**src/rtl/conv2_pkg.sv**
```systemverilog
// conv2_pkg: shared state encoding and width constants for the layer-2 datapath
package conv2_pkg;
  typedef enum logic [1:0] {IDLE, ACCUM, BIAS, OUT} state_t;
  localparam int PSUM_WIDTH = 30;
  localparam int ACC_WIDTH = 35;
  localparam int OUT_WIDTH = 15;
  localparam int OUT_MAX = (1 << (OUT_WIDTH - 1)) - 1;
endpackage

```
**src/rtl/conv2_requant.sv**
```systemverilog
// conv2_requant: ReLU, round-half-up, arithmetic right shift and saturation of a signed sum
module conv2_requant
  import conv2_pkg::*;
#(
  parameter int SUM_WIDTH = ACC_WIDTH,
  parameter int SHIFT = 8,
  parameter int Q_WIDTH = OUT_WIDTH
) (
  input  logic [SUM_WIDTH-1:0] sum,
  output logic [Q_WIDTH-1:0]   q
);
  localparam int W = SUM_WIDTH + 1;
  localparam logic [W-1:0] MAX = W'((1 << (Q_WIDTH - 1)) - 1);
  logic [W-1:0] rnd;
  // one guard bit keeps the rounding add from wrapping on the largest positive sums
  assign rnd = ({1'b0, sum} + W'(1 << (SHIFT - 1))) >> SHIFT;
  assign q = sum[SUM_WIDTH-1] ? '0 : (rnd > MAX) ? MAX[Q_WIDTH-1:0] : rnd[Q_WIDTH-1:0];
endmodule

```
**src/rtl/conv2_channel_accum.sv**
```systemverilog
// conv2_channel_accum: sums per-channel partial sums, adds bias and requantises to a ready/valid word
module conv2_channel_accum
  import conv2_pkg::*;
#(
  parameter int PSUM_W = PSUM_WIDTH,
  parameter int ACC_W = ACC_WIDTH,
  parameter int BIAS_WIDTH = 8,
  parameter int BIAS_SHIFT = 4,
  parameter int OUT_SHIFT = 8,
  parameter int OUT_W = OUT_WIDTH,
  parameter int MAX_CH = 16
) (
  input  logic                  clk,
  input  logic                  rst_n,
  input  logic                  start,
  input  logic [4:0]            ch_num,
  input  logic [BIAS_WIDTH-1:0] bias,
  input  logic [PSUM_W-1:0]     psum_in,
  input  logic                  psum_valid,
  output logic [OUT_W-1:0]      out_data,
  output logic                  out_valid,
  input  logic                  out_ready,
  output logic                  busy,
  output logic                  err
);
  state_t state;
  logic [ACC_W-1:0] acc, psum_ext, bias_ext, sum_b;
  logic [4:0] ch_cnt, ch_tgt, tgt;
  logic [BIAS_WIDTH-1:0] bias_r;
  logic [OUT_W-1:0] q;
  assign tgt = (ch_num == 5'd0) ? 5'd1 : (ch_num > 5'(MAX_CH)) ? 5'(MAX_CH) : ch_num;
  assign psum_ext = {{(ACC_W-PSUM_W){psum_in[PSUM_W-1]}}, psum_in};
  assign bias_ext = {{(ACC_W-BIAS_WIDTH-BIAS_SHIFT){bias_r[BIAS_WIDTH-1]}}, bias_r, {BIAS_SHIFT{1'b0}}};
  assign sum_b = acc + bias_ext;
  assign busy = state != IDLE;
  conv2_requant #(.SUM_WIDTH(ACC_W), .SHIFT(OUT_SHIFT), .Q_WIDTH(OUT_W)) u_requant (
    .sum(sum_b),
    .q(q)
  );
  always_ff @(posedge clk or negedge rst_n)
    if (!rst_n) begin
      state <= IDLE;
      acc <= '0;
      ch_cnt <= '0;
      ch_tgt <= '0;
      bias_r <= '0;
      out_data <= '0;
      out_valid <= 1'b0;
      err <= 1'b0;
    end else begin
      err <= err | (psum_valid && state != ACCUM);
      case (state)
        IDLE: if (start) begin
          state <= ACCUM;
          ch_tgt <= tgt;
          bias_r <= bias;
          acc <= '0;
          ch_cnt <= '0;
          err <= psum_valid;
        end
        ACCUM: if (psum_valid) begin
          acc <= acc + psum_ext;
          ch_cnt <= ch_cnt + 5'd1;
          if (ch_cnt == ch_tgt - 5'd1) state <= BIAS;
        end
        BIAS: begin
          acc <= sum_b;
          out_data <= q;
          out_valid <= 1'b1;
          state <= OUT;
        end
        OUT: if (out_ready) begin
          out_valid <= 1'b0;
          state <= IDLE;
        end
        default: state <= IDLE;
      endcase
    end
endmodule

```
**config.mk**
```make
export PLATFORM = ihp-sg13g2
export DESIGN_NAME = conv2_channel_accum
export DESIGN_NICKNAME = d
export VERILOG_FILES = /design/src/rtl/conv2_pkg.sv /design/src/rtl/conv2_requant.sv /design/src/rtl/conv2_channel_accum.sv
export SDC_FILE = /design/constraint.sdc
export NUM_CORES = 1
export LEC_CHECK = 0
export ABC_CLOCK_PERIOD_IN_PS = 2500
export BUFFER_PORTS_ARGS = -buffer_cell sg13g2_buf_2
export CAP_MARGIN = 20
export CORE_MARGIN = 25
export CORE_UTILIZATION = 35
export CTS_CLUSTER_DIAMETER = 200
export DETAILED_ROUTE_END_ITERATION = 7
export PLACE_DENSITY_LB_ADDON = 0.05
export SKIP_CTS_REPAIR_TIMING = 1
export SYNTH_ARGS = -nofsm -noshare
export SYNTH_HDL_FRONTEND = slang
export SYNTH_HIERARCHICAL = 1
export SYNTH_SLANG_ARGS = --single-unit
```
**constraint.sdc**
```tcl
create_clock -name clk -period 2.5 [get_ports clk]
set_input_delay 0.375 -clock clk [delete_from_list [all_inputs] [get_ports clk]]
set_output_delay 0.375 -clock clk [all_outputs]
set_load 0.02 [all_outputs]
```
==> flow_summary.html, run 1 <==
<table>
<tr><th>Metric</th><th>Value</th></tr>
<tr><th colspan="2">Clock tree</th></tr>
<tr><td>Num Clock Sinks</td><td>72</td></tr>
<tr><td>CTS root buffer</td><td>buf_8</td></tr>
<tr><td>Inserted Clock Buffers</td><td>17</td></tr>
<tr><td>Clock latency at the later pin of the worst-skew pair</td><td>0.30 ns</td></tr>
<tr><td>Clock input transition at the sequential cells of the worst setup and hold paths</td><td>0.03 ns</td></tr>
<tr><td>Count of H-tree levels built during CTS</td><td>4</td></tr>
<tr><td>Clock buffer depth</td><td>2</td></tr>
<tr><td>CTS tree</td><td>built</td></tr>
<tr><th colspan="2">Drt</th></tr>
<tr><td>Remaining design rule violation count</td><td>0</td></tr>
<tr><td>Total length of routed Metal4 wires</td><td>621 um</td></tr>
<tr><td>Metal2 layer wirelength in the final routing</td><td>16000 um</td></tr>
<tr><td>Initial DRT Pass Iterations</td><td>4</td></tr>
<tr><td>Overall via count from detail_route</td><td>7090</td></tr>
<tr><td>Top layer reached by signal wires</td><td>Metal5</td></tr>
<tr><td>Via density per instance</td><td>6.25</td></tr>
<tr><td>Routed wire length per instance</td><td>28.2 um</td></tr>
<tr><td>Metal3 WL post-DR</td><td>~15000 um</td></tr>
<tr><td>Initial DRC count</td><td>285</td></tr>
<tr><td>Antenna violation net count after detailed routing</td><td>0</td></tr>
<tr><td>Wire length after detailed routing</td><td>about 32000 um</td></tr>
<tr><th colspan="2">Yosys</th></tr>
<tr><td>Post-synthesis net count</td><td>995</td></tr>
<tr><td>Post-Synthesis Mean Instance Area</td><td>13.3 um^2</td></tr>
<tr><td>Synthesized instance count</td><td>947</td></tr>
<tr><td>Synth warnings</td><td>4</td></tr>
<tr><td>Mapped Area</td><td>12600 um^2</td></tr>
<tr><th colspan="2">Finish</th></tr>
<tr><td>Share of cells above drive strength 1</td><td>12.8%</td></tr>
<tr><td>Antenna fix cells</td><td>0</td></tr>
<tr><td>Filler Cell Count</td><td>2282</td></tr>
<tr><td>Layout area overhead</td><td>16.2%</td></tr>
<tr><td>Nets@finish</td><td>1177</td></tr>
<tr><th colspan="2">STA</th></tr>
<tr><td>Max-fanout violation count</td><td>1</td></tr>
<tr><td>Relative max-transition margin</td><td>80.4%</td></tr>
<tr><td>Period utilisation layout</td><td>95.9%</td></tr>
<tr><td>Period minus WS final</td><td>roughly 2.4 ns</td></tr>
<tr><td>RSZ-0062 raised after global routing</td><td>yes</td></tr>
<tr><td>Worst-margin pin slew</td><td>a little under 0.5 ns</td></tr>
<tr><td>Final Skew</td><td>~0.006 ns</td></tr>
<tr><td>Max Slew Vio Count</td><td>0</td></tr>
<tr><td>Setup-failing EPs final</td><td>0</td></tr>
<tr><td>Minimum hold slack</td><td>0.253 ns</td></tr>
<tr><td>Fmax</td><td>~420 MHz</td></tr>
<tr><td>Final count of hold timing violations</td><td>0</td></tr>
<tr><th colspan="2">Global routing</th></tr>
<tr><td>Antenna violations before repair</td><td>0</td></tr>
<tr><td>Global routing usage summed across all routing layers</td><td>7.35%</td></tr>
<tr><td>Wire length of the first global-routing pass</td><td>roughly 49000 um</td></tr>
<tr><td>Pin count of the biggest net entering global routing</td><td>17</td></tr>
<tr><td>Vias in the first global route</td><td>7318</td></tr>
<tr><td>Overflow left after global routing</td><td>0</td></tr>
<tr><th colspan="2">Floorplanning</th></tr>
<tr><td>Total core area</td><td>34900 um^2</td></tr>
<tr><td>Row cnt</td><td>49</td></tr>
<tr><td># Taps</td><td>0</td></tr>
<tr><td>Vert. Die Dim</td><td>240 um</td></tr>
<tr><td>Die ar.</td><td>57400 um^2</td></tr>
<tr><td>Horizontal die dimension</td><td>240 um</td></tr>
<tr><td>Number of top-level design ports</td><td>66</td></tr>
<tr><td>Initial core utilization</td><td>36.0%</td></tr>
<tr><th colspan="2">Critical path</th></tr>
<tr><td>R2R setup slack</td><td>0.10 ns</td></tr>
<tr><td>CP dominant cell by count</td><td>buf_8</td></tr>
<tr><td>Crit path max-delay family</td><td>simple AND/OR/NAND/NOR gates</td></tr>
<tr><td>Highest net fanout along the worst path</td><td>5</td></tr>
<tr><td>Delay of the slowest critical-path stage</td><td>0.19 ns</td></tr>
<tr><td>Critical path depth in cells</td><td>17</td></tr>
<tr><td>Category of the most critical setup path</td><td>flip-flop to flip-flop</td></tr>
<tr><td>CP Data Required Time</td><td>2.68 ns</td></tr>
<tr><td>Crit path launch</td><td>acc[4]</td></tr>
<tr><td>Worst Reg2Reg Path Length in Cells</td><td>17</td></tr>
<tr><td>Endpoint of the worst-slack reg-to-reg timing path</td><td>out_data[6]</td></tr>
<tr><td>Slowest stage cell, crit path</td><td>a221oi_1</td></tr>
<tr><td>Startpoint of the most critical register-to-register path</td><td>acc[4]</td></tr>
<tr><td>Worst-path cell chain</td><td>a22oi_1, or2_1, a221oi_1, o21ai_1, buf_8, and2_1, and2_2, or2_2, mux2_2, xor2_1, nand4_1, nor4_2, nor3_2, buf_8, buf_8, a21oi_1, mux2_1</td></tr>
<tr><td>Buf/Inv on CP</td><td>3</td></tr>
<tr><td>Crit start category</td><td>flip-flop</td></tr>
<tr><td>Last element of the critical path</td><td>out_data[6]</td></tr>
<tr><td>Element type at the critical path end</td><td>flip-flop</td></tr>
<tr><td>Arr. time, crit path</td><td>2.58 ns</td></tr>
<tr><th colspan="2">Power</th></tr>
<tr><td>Power per unit of standard cell area</td><td>roughly 630 nW/um^2</td></tr>
<tr><td>Static leakage</td><td>about 1300 nW</td></tr>
<tr><td>Total power</td><td>9.19 mW</td></tr>
<tr><td>Peak supply drop</td><td>between 10000 and 15000 uV</td></tr>
<tr><th colspan="2">Min path</th></tr>
<tr><td>Type of the worst min-delay path</td><td>input pin to flip-flop</td></tr>
<tr><th colspan="2">Place</th></tr>
<tr><td>Hpwl dp</td><td>25700 um</td></tr>
<tr><td>Count of buffers inserted at the top-level ports</td><td>65</td></tr>
<tr><td>Placer Congestion</td><td>0.505</td></tr>
<tr><th colspan="2">Run status</th></tr>
<tr><td>Status</td><td>finished with violations</td></tr>
<tr><td>Violations in the final reports</td><td>fanout limit</td></tr>
<tr><th colspan="2">Job</th></tr>
<tr><td>Number of max-cap violations</td><td>0</td></tr>
</table>
[per-layer routing]
metal,global-route usage [%],up-vias
Metal1,-,3732
Metal2,16.7,3243
Metal3,13.1,113
Metal4,0.00752,2
Metal5,0,-
[worst min path at each step]
| stage | start | endpoint | slack, ns | cells past startpoint |
|---|---|---|---|---|
| after floorplan | ch_tgt[2] | ch_tgt[2] | 0.27 | 2 |
| after global placement | ch_tgt[2] | ch_tgt[2] | 0.29 | 2 |
| after detailed placement | ch_tgt[2] | ch_tgt[2] | 0.29 | 2 |
| after CTS | ch_num[1] | ch_tgt[1] | 0.23 | 3 |
| after global routing | ch_num[3] | ch_tgt[3] | 0.22 | 3 |
| final | ch_num[1] | ch_tgt[1] | 0.25 | 3 |
[cells in the final DEF, fill, tap and decap left out, drive strengths merged, types with 6 or more instances in the layout]
cell,instances
a21o,30
a21oi,57
a221oi,22
a22oi,42
and2,29
and3,11
and4,7
buf,269
dfrbpq,72
inv,55
mux2,38
nand2,84
nand2b,16
nand3,29
nand4,13
nor2,84
nor2b,12
nor3,33
nor4,27
o21ai,85
or2,17
or3,9
or4,6
xnor2,58
xor2,25
[power breakdown]
part / total, mW / internal [mW] / switching (mW)
Sequential: 2.67 / 2.35 / 0.321
Clock: 1.43 / 0.967 / 0.462
Combinational: 5.09 / 2.10 / 2.99
[registers in the layout, indices dropped and copies added, names as in the netlist]
register	count
state	2
acc	35
ch_tgt	5
out_data	15
out_valid	1
bias_r	8
err	1
ch_cnt	5
[stage by stage]
step                utilization (%)  cell area (um^2)  cells  TNS, ns  setup slack, ns
floorplan                         -             12600    947        0            0.196
global placement               38.4             13400   1084        0           0.0217
detailed placement             38.4             13400   1084        0           0.0165
CTS                            40.7             14200   1109        0           0.0125
global route                   41.8             14600   1135   -0.787          -0.0794
finish                         41.8             14600   1135        0            0.102
[worst min-delay path: stages]
cell	delay (ns)
buf_2	0.06
nand2b_1	0.04
o21ai_1	0.05
[layout make-up]
type | instances | area (um^2) | area share [%]
Tie cell | 1 | 7.26 | 0.0497
Clock buffer | 17 | 749 | 5.13
Sequential cell | 72 | 3530 | 24.2
Multi-Input combinational cell | 738 | 7910 | 54.1
Clock inverter | 8 | 43.5 | 0.298
Timing Repair Buffer | 252 | 2110 | 14.4
Inverter | 47 | 259 | 1.78
(Power assumes the default switching activity.)
==> run 2, diff against run 1 <==
--- a/config.mk
+++ b/config.mk
@@ -16,5 +16,4 @@
 export SKIP_CTS_REPAIR_TIMING = 1
 export SYNTH_ARGS = -nofsm -noshare
 export SYNTH_HDL_FRONTEND = slang
-export SYNTH_HIERARCHICAL = 1
 export SYNTH_SLANG_ARGS = --single-unit
==> flow_summary.html, run 2 <==
<table>
<tr><th>Metric</th><th>Value</th></tr>
<tr><th colspan="2">Drt</th></tr>
<tr><td>Wire length after detailed routing</td><td>32600 um (+1.9%)</td></tr>
<tr><td>Overall via count from detail_route</td><td>7448 (+5.0%)</td></tr>
<tr><td>Remaining design rule violation count</td><td>0 (unchanged)</td></tr>
<tr><td>Initial DRC count</td><td>432 (+52%)</td></tr>
<tr><td>Antenna violation net count after detailed routing</td><td>0 (unchanged)</td></tr>
<tr><td>Via density per instance</td><td>6.37 (+1.9%)</td></tr>
<tr><td>Routed wire length per instance</td><td>27.9 um (-1.1%)</td></tr>
<tr><td>Initial DRT Pass Iterations</td><td>4 (unchanged)</td></tr>
<tr><th colspan="2">Yosys</th></tr>
<tr><td>Mapped Area</td><td>12900 um^2 (+3.0%)</td></tr>
<tr><td>Post-Synthesis Mean Instance Area</td><td>12.5 um^2 (-5.8%)</td></tr>
<tr><td>Synthesized instance count</td><td>1035 (+9.3%)</td></tr>
<tr><td>Most frequently used flop master after synthesis</td><td>dfrbpq_1</td></tr>
<tr><td>Post-synthesis net count</td><td>1083 (+8.8%)</td></tr>
<tr><td>Largest cells by area after synthesis</td><td>dfrbpq_1 (27%), o21ai_1 (7.8%), nor2_1 (6.1%), xnor2_1 (5.0%), buf_1 (4.7%)</td></tr>
<tr><td>Synthesized flop and latch total</td><td>71</td></tr>
<tr><td>Top cell types by occurrence after synthesis</td><td>o21ai_1 (112), nor2_1 (108), buf_1 (83)</td></tr>
<tr><td>Yosys top cell by area</td><td>dfrbpq_1</td></tr>
<tr><td>Post-synth top area share</td><td>26.9%</td></tr>
<tr><td>Post-synthesis cell type count</td><td>34</td></tr>
<tr><td>Synth warnings</td><td>1 (-3)</td></tr>
<tr><td>Most repeated cell in the gate-level netlist after synthesis</td><td>o21ai_1</td></tr>
<tr><td>Part of the Yosys area used for sequential elements</td><td>26.9%</td></tr>
<tr><th colspan="2">Finish</th></tr>
<tr><td>Combined area of the multi-input logic cells</td><td>8420 um^2 (+6.4%)</td></tr>
<tr><td>Flip-flop count of the largest register, all copies and words added</td><td>35 (unchanged)</td></tr>
<tr><td>Final Instance Area</td><td>14700 um^2 (+0.30%)</td></tr>
<tr><td>Utilization after layout</td><td>40.5% (-1.3 points)</td></tr>
<tr><td>Register bank with the most flops</td><td>acc</td></tr>
<tr><td>Most frequent cells in the layout</td><td>buf_1 (130), o21ai_1 (112), nor2_1 (107)</td></tr>
<tr><td>Nets@finish</td><td>1211 (+2.9%)</td></tr>
<tr><td>Share of cells above drive strength 1</td><td>10.9% (-1.9 points)</td></tr>
<tr><td>Layout area overhead</td><td>13.2%</td></tr>
<tr><td>Antenna fix cells</td><td>0 (unchanged)</td></tr>
<tr><td>Commonest non-fill, non-tap cell in the layout</td><td>buf_1</td></tr>
<tr><td>Largest registers</td><td>acc x35, out_data x14, bias_r x8</td></tr>
<tr><td>Sequential standard cell area</td><td>3480 um^2 (-1.4%)</td></tr>
<tr><td>Filler Cell Count</td><td>2395 (+5.0%)</td></tr>
<tr><th colspan="2">Clock tree</th></tr>
<tr><td>Clock input transition at the sequential cells of the worst setup and hold paths</td><td>0.03 ns (about the same)</td></tr>
<tr><td>Num Clock Sinks</td><td>71 (-1.4%)</td></tr>
<tr><td>Clock buffer depth</td><td>2 (unchanged)</td></tr>
<tr><td>CTS tree</td><td>built</td></tr>
<tr><td>CTS root buffer</td><td>buf_8</td></tr>
<tr><td>Count of H-tree levels built during CTS</td><td>4 (unchanged)</td></tr>
<tr><td>Inserted Clock Buffers</td><td>17 (unchanged)</td></tr>
<tr><td>Clock latency at the later pin of the worst-skew pair</td><td>0.30 ns (about the same)</td></tr>
<tr><th colspan="2">Floorplanning</th></tr>
<tr><td>Die ar.</td><td>58700 um^2 (+2.3%)</td></tr>
<tr><td>Total core area</td><td>36200 um^2 (+3.6%)</td></tr>
<tr><td>Horizontal die dimension</td><td>242 um (+1.2%)</td></tr>
<tr><td>Row cnt</td><td>50 (+2.0%)</td></tr>
<tr><td>Initial core utilization</td><td>35.8% (-0.22 points)</td></tr>
<tr><td>Number of top-level design ports</td><td>66 (unchanged)</td></tr>
<tr><td>Vert. Die Dim</td><td>242 um (+1.2%)</td></tr>
<tr><td># Taps</td><td>0 (unchanged)</td></tr>
<tr><th colspan="2">Power</th></tr>
<tr><td>Power per unit of standard cell area</td><td>593 nW/um^2 (-5.7%)</td></tr>
<tr><td>Static leakage</td><td>1400 nW (+5.1%)</td></tr>
<tr><td>Peak supply drop</td><td>15100 uV (+46%)</td></tr>
<tr><th colspan="2">Place</th></tr>
<tr><td>Cell area reported after detailed placement</td><td>13700 um^2 (+1.8%)</td></tr>
<tr><td>Placer Congestion</td><td>0.500 (-0.99%)</td></tr>
<tr><td>Count of buffers inserted at the top-level ports</td><td>64 (-1.5%)</td></tr>
<tr><td>Hpwl dp</td><td>26400 um (+2.7%)</td></tr>
<tr><td>Setup Slack @ Placement</td><td>-0.0511 ns (-0.0676 ns)</td></tr>
<tr><th colspan="2">Global routing</th></tr>
<tr><td>Metal4 track demand over resource</td><td>0.0520% (+0.045 points)</td></tr>
<tr><td>Metal2 layer usage reported by global route</td><td>17.0% (+0.36 points)</td></tr>
<tr><td>Pin count of the biggest net entering global routing</td><td>17 (unchanged)</td></tr>
<tr><td>Busiest layer in global routing</td><td>Metal2</td></tr>
<tr><td>Global routing usage summed across all routing layers</td><td>7.46% (+0.11 points)</td></tr>
<tr><td>Metal3 Track Usage GR</td><td>13.1% (+0.073 points)</td></tr>
<tr><td>Antenna violations before repair</td><td>0 (unchanged)</td></tr>
<tr><td>Wire length of the first global-routing pass</td><td>50600 um (+3.3%)</td></tr>
<tr><td>Overflow left after global routing</td><td>0 (unchanged)</td></tr>
<tr><td>Vias in the first global route</td><td>7673 (+4.9%)</td></tr>
<tr><th colspan="2">STA</th></tr>
<tr><td>Setup-failing EPs final</td><td>0 (unchanged)</td></tr>
<tr><td>Final WS setup</td><td>0.0830 ns (-0.0189 ns)</td></tr>
<tr><td>Fmax</td><td>414 MHz (-0.78%)</td></tr>
<tr><td>Final count of hold timing violations</td><td>0 (unchanged)</td></tr>
<tr><td>Final Skew</td><td>0.00703 ns (+0.000897 ns)</td></tr>
<tr><td>Period minus WS final</td><td>2.42 ns (+0.0189 ns)</td></tr>
<tr><td>RSZ-0062 raised after global routing</td><td>yes</td></tr>
<tr><td>Minimum hold slack</td><td>0.259 ns (+0.00650 ns)</td></tr>
<tr><td>Relative max-transition margin</td><td>73.4% (-7.0 points)</td></tr>
<tr><td>Max Slew Vio Count</td><td>0 (unchanged)</td></tr>
<tr><td>Period utilisation layout</td><td>96.7% (+0.76 points)</td></tr>
<tr><td>Max-fanout violation count</td><td>1 (unchanged)</td></tr>
<tr><td>Worst-margin pin slew</td><td>0.666 ns (+0.175 ns)</td></tr>
<tr><th colspan="2">Critical path</th></tr>
<tr><td>Endpoint of the worst-slack reg-to-reg timing path</td><td>out_data[3]</td></tr>
<tr><td>Worst-path cell chain</td><td>a22oi_1, nor3_2, o21ai_1, buf_1, buf_2, a221oi_1, a21oi_2, mux2_2, xnor2_1, nand2_2, or4_1, nor4_2, and4_2, buf_8, a21oi_2</td></tr>
<tr><td>Slowest stage cell, crit path</td><td>or4_1</td></tr>
<tr><td>Category of the most critical setup path</td><td>flip-flop to flip-flop</td></tr>
<tr><td>Highest net fanout along the worst path</td><td>8 (+3)</td></tr>
<tr><td>Arr. time, crit path</td><td>2.60 ns (+0.02 ns)</td></tr>
<tr><td>Element type at the critical path end</td><td>flip-flop</td></tr>
<tr><td>Crit start category</td><td>flip-flop</td></tr>
<tr><td>Worst Reg2Reg Path Length in Cells</td><td>15 (-2)</td></tr>
<tr><td>Startpoint of the most critical register-to-register path</td><td>acc[5]</td></tr>
<tr><td>Delay of the slowest critical-path stage</td><td>0.24 ns (+0.05 ns)</td></tr>
<tr><td>CP dominant cell by count</td><td>a21oi_2</td></tr>
<tr><td>R2R setup slack</td><td>0.08 ns (-0.02 ns)</td></tr>
<tr><td>CP Data Required Time</td><td>2.68 ns (about the same)</td></tr>
<tr><th colspan="2">Run status</th></tr>
<tr><td>Violations in the final reports</td><td>fanout limit</td></tr>
<tr><td>Status</td><td>finished with violations</td></tr>
<tr><th colspan="2">Job</th></tr>
<tr><td>Number of max-cap violations</td><td>0 (unchanged)</td></tr>
<tr><th colspan="2">Min path</th></tr>
<tr><td>Hold Path Depth</td><td>3 (unchanged)</td></tr>
<tr><td>Type of the worst min-delay path</td><td>input pin to flip-flop</td></tr>
<tr><td>WHS Endpoint</td><td>ch_tgt[2]</td></tr>
<tr><td>Hold wc startpoint</td><td>ch_num[2]</td></tr>
</table>
## run 2: worst max path at each step
stage                    start     endpoint  slack (ns)  cells after the start
CTS                     acc[5]  out_data[3]       -0.06                     14
global route            acc[5]  out_data[3]       -0.08                     15
global placement    psum_in[1]      acc[30]       -0.02                     13
finish                  acc[5]  out_data[3]        0.08                     15
detailed placement      acc[5]  out_data[3]       -0.05                     14
floorplan               acc[5]  out_data[0]        0.18                     18
## run 2: cell type report
| type | instances | area share, % |
|---|---|---|
| Sequential cell | 71 | 23.8 |
| Multi-Input combinational cell | 814 | 57.4 |
| Inverter | 47 | 1.75 |
| Tie cell | 1 | 0.0495 |
| Timing Repair Buffer | 211 | 11.6 |
| Clock buffer | 17 | 5.11 |
| Clock inverter | 9 | 0.334 |
## run 2: worst max-delay path: cells and delay by family (launching register included)
kind | cells | cell delay, ns
compound gates | 5 | 0.61
xor+xnor | 1 | 0.13
buf+inv | 3 | 0.31
flops | 1 | 0.19
mux | 1 | 0.21
simple gates | 5 | 0.84
## run 2: layer usage
metal / wire [um] / part of all wire, % / vias to the layer above
Metal3: 15900 / 49 / 116
Metal1: - / - / 3917
Metal5: 0 / 0 / -
Metal2: 16000 / 49 / 3415
Metal4: 644 / 2.0 / 0
## run 2: cells by family (layout without fill, tap and decap cells)
group,count (synthesis),in the layout,synth area share [%]
AND/OR/NAND/NOR,440,440,30.4
AO/OA/AOI/OAI,271,271,21.8
buffers and inverters,149,284,8.56
XOR/XNOR,75,75,8.41
flip-flops,71,71,26.9
multiplexers,28,28,3.92
other,1,1,0.0561
## run 2: metrics by stage
step	instances	power [mW]	TNS [ns]
3_5_place_dp	1128	7.19	-0.574
2_1_floorplan	1035	5.97	0
5_1_grt	1170	9.40	-0.924
4_1_cts	1154	8.65	-0.455
3_3_place_gp	1128	7.21	-0.0784
6_report	1170	8.69	0
## run 2: report_power, final
part | internal (mW) | switching (mW)
registers | 2.32 | 0.402
clock network | 0.968 | 0.445
logic | 1.86 | 2.69
total | 5.15 | 3.53
==> run 3, diff against run 2 <==
--- a/config.mk
+++ b/config.mk
@@ -8,6 +8,8 @@
 export ABC_CLOCK_PERIOD_IN_PS = 2500
 export BUFFER_PORTS_ARGS = -buffer_cell sg13g2_buf_2
 export CAP_MARGIN = 20
+export CELL_PAD_IN_SITES_DETAIL_PLACEMENT = 1
+export CELL_PAD_IN_SITES_GLOBAL_PLACEMENT = 2
 export CORE_MARGIN = 25
 export CORE_UTILIZATION = 35
 export CTS_CLUSTER_DIAMETER = 200
==> flow_summary.html, run 3 (synthesized netlist as in run 2, its figures left out) <==
<table>
<tr><th>Metric</th><th>Value</th></tr>
<tr><th colspan="2">Power</th></tr>
<tr><td>Total power</td><td>8.86 mW (+2.0%)</td></tr>
<tr><td>Peak supply drop</td><td>9170 uV (-39%)</td></tr>
<tr><td>Static leakage</td><td>1300 nW (-7.2%)</td></tr>
<tr><td>Clk network pwr share</td><td>15.9% (-0.4 points)</td></tr>
<tr><td>Switching share of total power</td><td>41.0% (+0.32 points)</td></tr>
<tr><td>Sequential cell fraction of total power</td><td>30.6% (-0.7 points)</td></tr>
<tr><td>Cell internal power dissipation</td><td>5.22 mW (+1.4%)</td></tr>
<tr><td>Switching power</td><td>3.63 mW (+2.8%)</td></tr>
<tr><td>Combinational fraction of design power</td><td>53.5% (+1.1 points)</td></tr>
<tr><td>Power per unit of standard cell area</td><td>600 nW/um^2 (+1.3%)</td></tr>
<tr><th colspan="2">STA</th></tr>
<tr><td>Worst-margin pin slew</td><td>0.356 ns (-0.310 ns)</td></tr>
<tr><td>RSZ-0062 raised after global routing</td><td>yes</td></tr>
<tr><td>Setup_tns</td><td>0 ns (unchanged)</td></tr>
<tr><td>Final count of hold timing violations</td><td>0 (unchanged)</td></tr>
<tr><td>Max Slew Vio Count</td><td>0 (unchanged)</td></tr>
<tr><td>Max-fanout violation count</td><td>1 (unchanged)</td></tr>
<tr><td>Period minus WS final</td><td>2.38 ns (-0.0361 ns)</td></tr>
<tr><td>Fmax</td><td>420 MHz (+1.5%)</td></tr>
<tr><td>Final Skew</td><td>0.0178 ns (+0.0108 ns)</td></tr>
<tr><td>Setup-failing EPs final</td><td>0 (unchanged)</td></tr>
<tr><td>Minimum hold slack</td><td>0.255 ns (-0.00437 ns)</td></tr>
<tr><td>Period utilisation layout</td><td>95.2% (-1.4 points)</td></tr>
<tr><td>Relative max-transition margin</td><td>85.8% (+12 points)</td></tr>
<tr><th colspan="2">Floorplanning</th></tr>
<tr><td>Horizontal die dimension</td><td>242 um (unchanged)</td></tr>
<tr><td>Total core area</td><td>36200 um^2 (unchanged)</td></tr>
<tr><td>Row cnt</td><td>50 (unchanged)</td></tr>
<tr><td># Taps</td><td>0 (unchanged)</td></tr>
<tr><td>Die ar.</td><td>58700 um^2 (unchanged)</td></tr>
<tr><td>Vert. Die Dim</td><td>242 um (unchanged)</td></tr>
<tr><td>Number of top-level design ports</td><td>66 (unchanged)</td></tr>
<tr><td>Initial core utilization</td><td>35.8% (unchanged)</td></tr>
<tr><th colspan="2">Drt</th></tr>
<tr><td>Wire length after detailed routing</td><td>35100 um (+7.5%)</td></tr>
<tr><td>Routed wire length per instance</td><td>29.8 um (+6.9%)</td></tr>
<tr><td>Initial DRT Pass Iterations</td><td>4 (unchanged)</td></tr>
<tr><td>Total length of routed Metal4 wires</td><td>322 um (-50%)</td></tr>
<tr><td>Metal2 layer wirelength in the final routing</td><td>17600 um (+9.6%)</td></tr>
<tr><td>Overall via count from detail_route</td><td>7507 (+0.79%)</td></tr>
<tr><td>Antenna violation net count after detailed routing</td><td>0 (unchanged)</td></tr>
<tr><td>Via density per instance</td><td>6.38 (+0.19%)</td></tr>
<tr><td>Remaining design rule violation count</td><td>0 (unchanged)</td></tr>
<tr><td>Initial DRC count</td><td>345 (-20%)</td></tr>
<tr><td>Metal3 WL post-DR</td><td>17100 um (+7.3%)</td></tr>
<tr><th colspan="2">Critical path</th></tr>
<tr><td>Highest net fanout along the worst path</td><td>8 (unchanged)</td></tr>
<tr><td>Slowest stage cell, crit path</td><td>o21ai_1</td></tr>
<tr><td>Startpoint of the most critical register-to-register path</td><td>bias_r[2]</td></tr>
<tr><td>Arr. time, crit path</td><td>2.56 ns (-0.04 ns)</td></tr>
<tr><td>Buf/Inv on CP</td><td>3 (unchanged)</td></tr>
<tr><td>Crit path launch</td><td>bias_r[2]</td></tr>
<tr><td>Element type at the critical path end</td><td>flip-flop</td></tr>
<tr><td>Crit start category</td><td>flip-flop</td></tr>
<tr><td>CP Data Required Time</td><td>2.68 ns (about the same)</td></tr>
<tr><td>Delay of the slowest critical-path stage</td><td>0.26 ns (+0.02 ns)</td></tr>
<tr><td>Worst-path cell chain</td><td>nor2_1, nor3_2, o21ai_1, buf_2, a221oi_1, a21oi_2, buf_8, mux2_1, xnor2_1, nand2_1, or4_1, nor4_2, and4_2, buf_1, a21oi_1</td></tr>
<tr><td>Category of the most critical setup path</td><td>flip-flop to flip-flop</td></tr>
<tr><td>Crit path max-delay family</td><td>simple AND/OR/NAND/NOR gates</td></tr>
<tr><th colspan="2">Clock tree</th></tr>
<tr><td>CTS tree</td><td>built</td></tr>
<tr><td>Num Clock Sinks</td><td>71 (unchanged)</td></tr>
<tr><td>Inserted Clock Buffers</td><td>17 (unchanged)</td></tr>
<tr><td>Count of H-tree levels built during CTS</td><td>4 (unchanged)</td></tr>
<tr><td>Clock buffer depth</td><td>2 (unchanged)</td></tr>
<tr><td>Clock input transition at the sequential cells of the worst setup and hold paths</td><td>0.03 ns (about the same)</td></tr>
<tr><td>Clock latency at the later pin of the worst-skew pair</td><td>0.31 ns (about the same)</td></tr>
<tr><td>CTS root buffer</td><td>buf_8</td></tr>
<tr><th colspan="2">Global routing</th></tr>
<tr><td>Metal2 layer usage reported by global route</td><td>17.7% (+0.69 points)</td></tr>
<tr><td>Metal3 Track Usage GR</td><td>14.3% (+1.1 points)</td></tr>
<tr><td>Busiest layer in global routing</td><td>Metal2</td></tr>
<tr><td>Vias in the first global route</td><td>7906 (+3.0%)</td></tr>
<tr><td>Antenna violations before repair</td><td>0 (unchanged)</td></tr>
<tr><td>Metal4 track demand over resource</td><td>0.0817% (+0.030 points)</td></tr>
<tr><td>Global routing usage summed across all routing layers</td><td>7.94% (+0.47 points)</td></tr>
<tr><td>Wire length of the first global-routing pass</td><td>53400 um (+5.6%)</td></tr>
<tr><td>Pin count of the biggest net entering global routing</td><td>17 (unchanged)</td></tr>
<tr><td>Overflow left after global routing</td><td>0 (unchanged)</td></tr>
<tr><th colspan="2">Finish</th></tr>
<tr><td>Combined area of the multi-input logic cells</td><td>8400 um^2 (-0.19%)</td></tr>
<tr><td>Sequential standard cell area</td><td>3480 um^2 (-0.10%)</td></tr>
<tr><td>Flip-flop count of the largest register, all copies and words added</td><td>35 (unchanged)</td></tr>
<tr><td>Largest registers</td><td>acc x35, out_data x14, bias_r x8</td></tr>
<tr><td>Register bank with the most flops</td><td>acc</td></tr>
<tr><td>Filler Cell Count</td><td>2717 (+13%)</td></tr>
<tr><td>Share of cells above drive strength 1</td><td>10.9% (+0.020 points)</td></tr>
<tr><td>Nets@finish</td><td>1218 (+0.58%)</td></tr>
<tr><td>Most frequent cells in the layout</td><td>buf_1 (132), o21ai_1 (112), nor2_1 (106)</td></tr>
<tr><td>Antenna fix cells</td><td>0 (unchanged)</td></tr>
<tr><td>Layout area overhead</td><td>14.0%</td></tr>
<tr><td>Final cell count without fillers</td><td>1177 (+0.60%)</td></tr>
<tr><td>Final Instance Area</td><td>14800 um^2 (+0.67%)</td></tr>
<tr><td>Commonest non-fill, non-tap cell in the layout</td><td>buf_1</td></tr>
<tr><th colspan="2">Run status</th></tr>
<tr><td>Status</td><td>finished with violations</td></tr>
<tr><td>Violations in the final reports</td><td>fanout limit</td></tr>
<tr><th colspan="2">Place</th></tr>
<tr><td>Count of buffers inserted at the top-level ports</td><td>64 (unchanged)</td></tr>
<tr><td>Hpwl dp</td><td>28700 um (+8.7%)</td></tr>
<tr><td>Number of placed instances, taps included</td><td>1134 (+0.53%)</td></tr>
<tr><td>Cell area reported after detailed placement</td><td>13800 um^2 (+0.62%)</td></tr>
<tr><td>Placer Congestion</td><td>0.496 (-0.78%)</td></tr>
<tr><th colspan="2">Min path</th></tr>
<tr><td>Hold wc startpoint</td><td>ch_num[2]</td></tr>
<tr><td>Type of the worst min-delay path</td><td>input pin to flip-flop</td></tr>
<tr><th colspan="2">Job</th></tr>
<tr><td>Number of max-cap violations</td><td>0 (unchanged)</td></tr>
</table>
-- run 3: cell count changes in the layout (fill, tap and decap cells not counted), sizes merged --
cell,delta
buf,+7
-- run 3: power by group through the flow --
stage                     clock network [mW]  registers (mW)  logic, mW
final                                   1.41            2.71       4.74
after global routing                    1.49            2.78       5.30
after CTS                               1.44            2.72       4.64
after detailed placement                   0            2.73       4.62
after global placement                     0            2.73       4.59
after floorplan                            0            2.52       3.44
-- run 3: worst reg2reg max path: cells and delay by family, from the launching register on --
| family | cells | stage delay, ns |
|---|---|---|
| xor gates and xnor gates | 1 | 0.11 |
| muxes | 1 | 0.17 |
| DFF | 1 | 0.22 |
| and+or+nand+nor | 6 | 0.85 |
| buffers and inverters | 3 | 0.37 |
| AOI/OAI and AO/OA | 4 | 0.54 |
-- run 3: worst paths after layout --
| path | slack, ns | end | depth (start not counted) |
|---|---|---|---|
| max | 0.12 | out_data[4] | 15 |
| min | 0.26 | ch_tgt[2] | 3 |
| max reg2reg | 0.12 | out_data[4] | 15 |
| min reg2reg | 0.31 | err | 2 |
| max in group asynchronous | 1.53 | out_data[7] | 4 |
| min in group asynchronous | 0.35 | ch_cnt[0] | 1 |
-- run 3: layout make-up --
cell class / instances / area share [%]
multi-input cells: 814 / 56.9
flip-flops and latches: 71 / 23.6
clock inverters: 9 / 0.332
clock buffers: 17 / 5.08
inverters: 47 / 1.73
repair buffers: 218 / 12.3
tie cells: 1 / 0.0492
-- run 3: stage by stage --
| step | worst slack (ns) | util, % |
|---|---|---|
| 6_report | 0.119 | 40.8 |
| 3_5_place_dp | -0.0887 | 38.0 |
| 5_1_grt | -0.0758 | 40.8 |
| 4_1_cts | 0.0417 | 40.2 |
| 2_1_floorplan | 0.182 | - |
| 3_3_place_gp | -0.0175 | 38.0 |
-- run 3: metal layers --
metal   vias to the layer above  share of wire (%)
Metal5                        -               0.18
Metal4                        4               0.92
Metal3                       64                 49
Metal2                     3519                 50
Metal1                     3920                  -
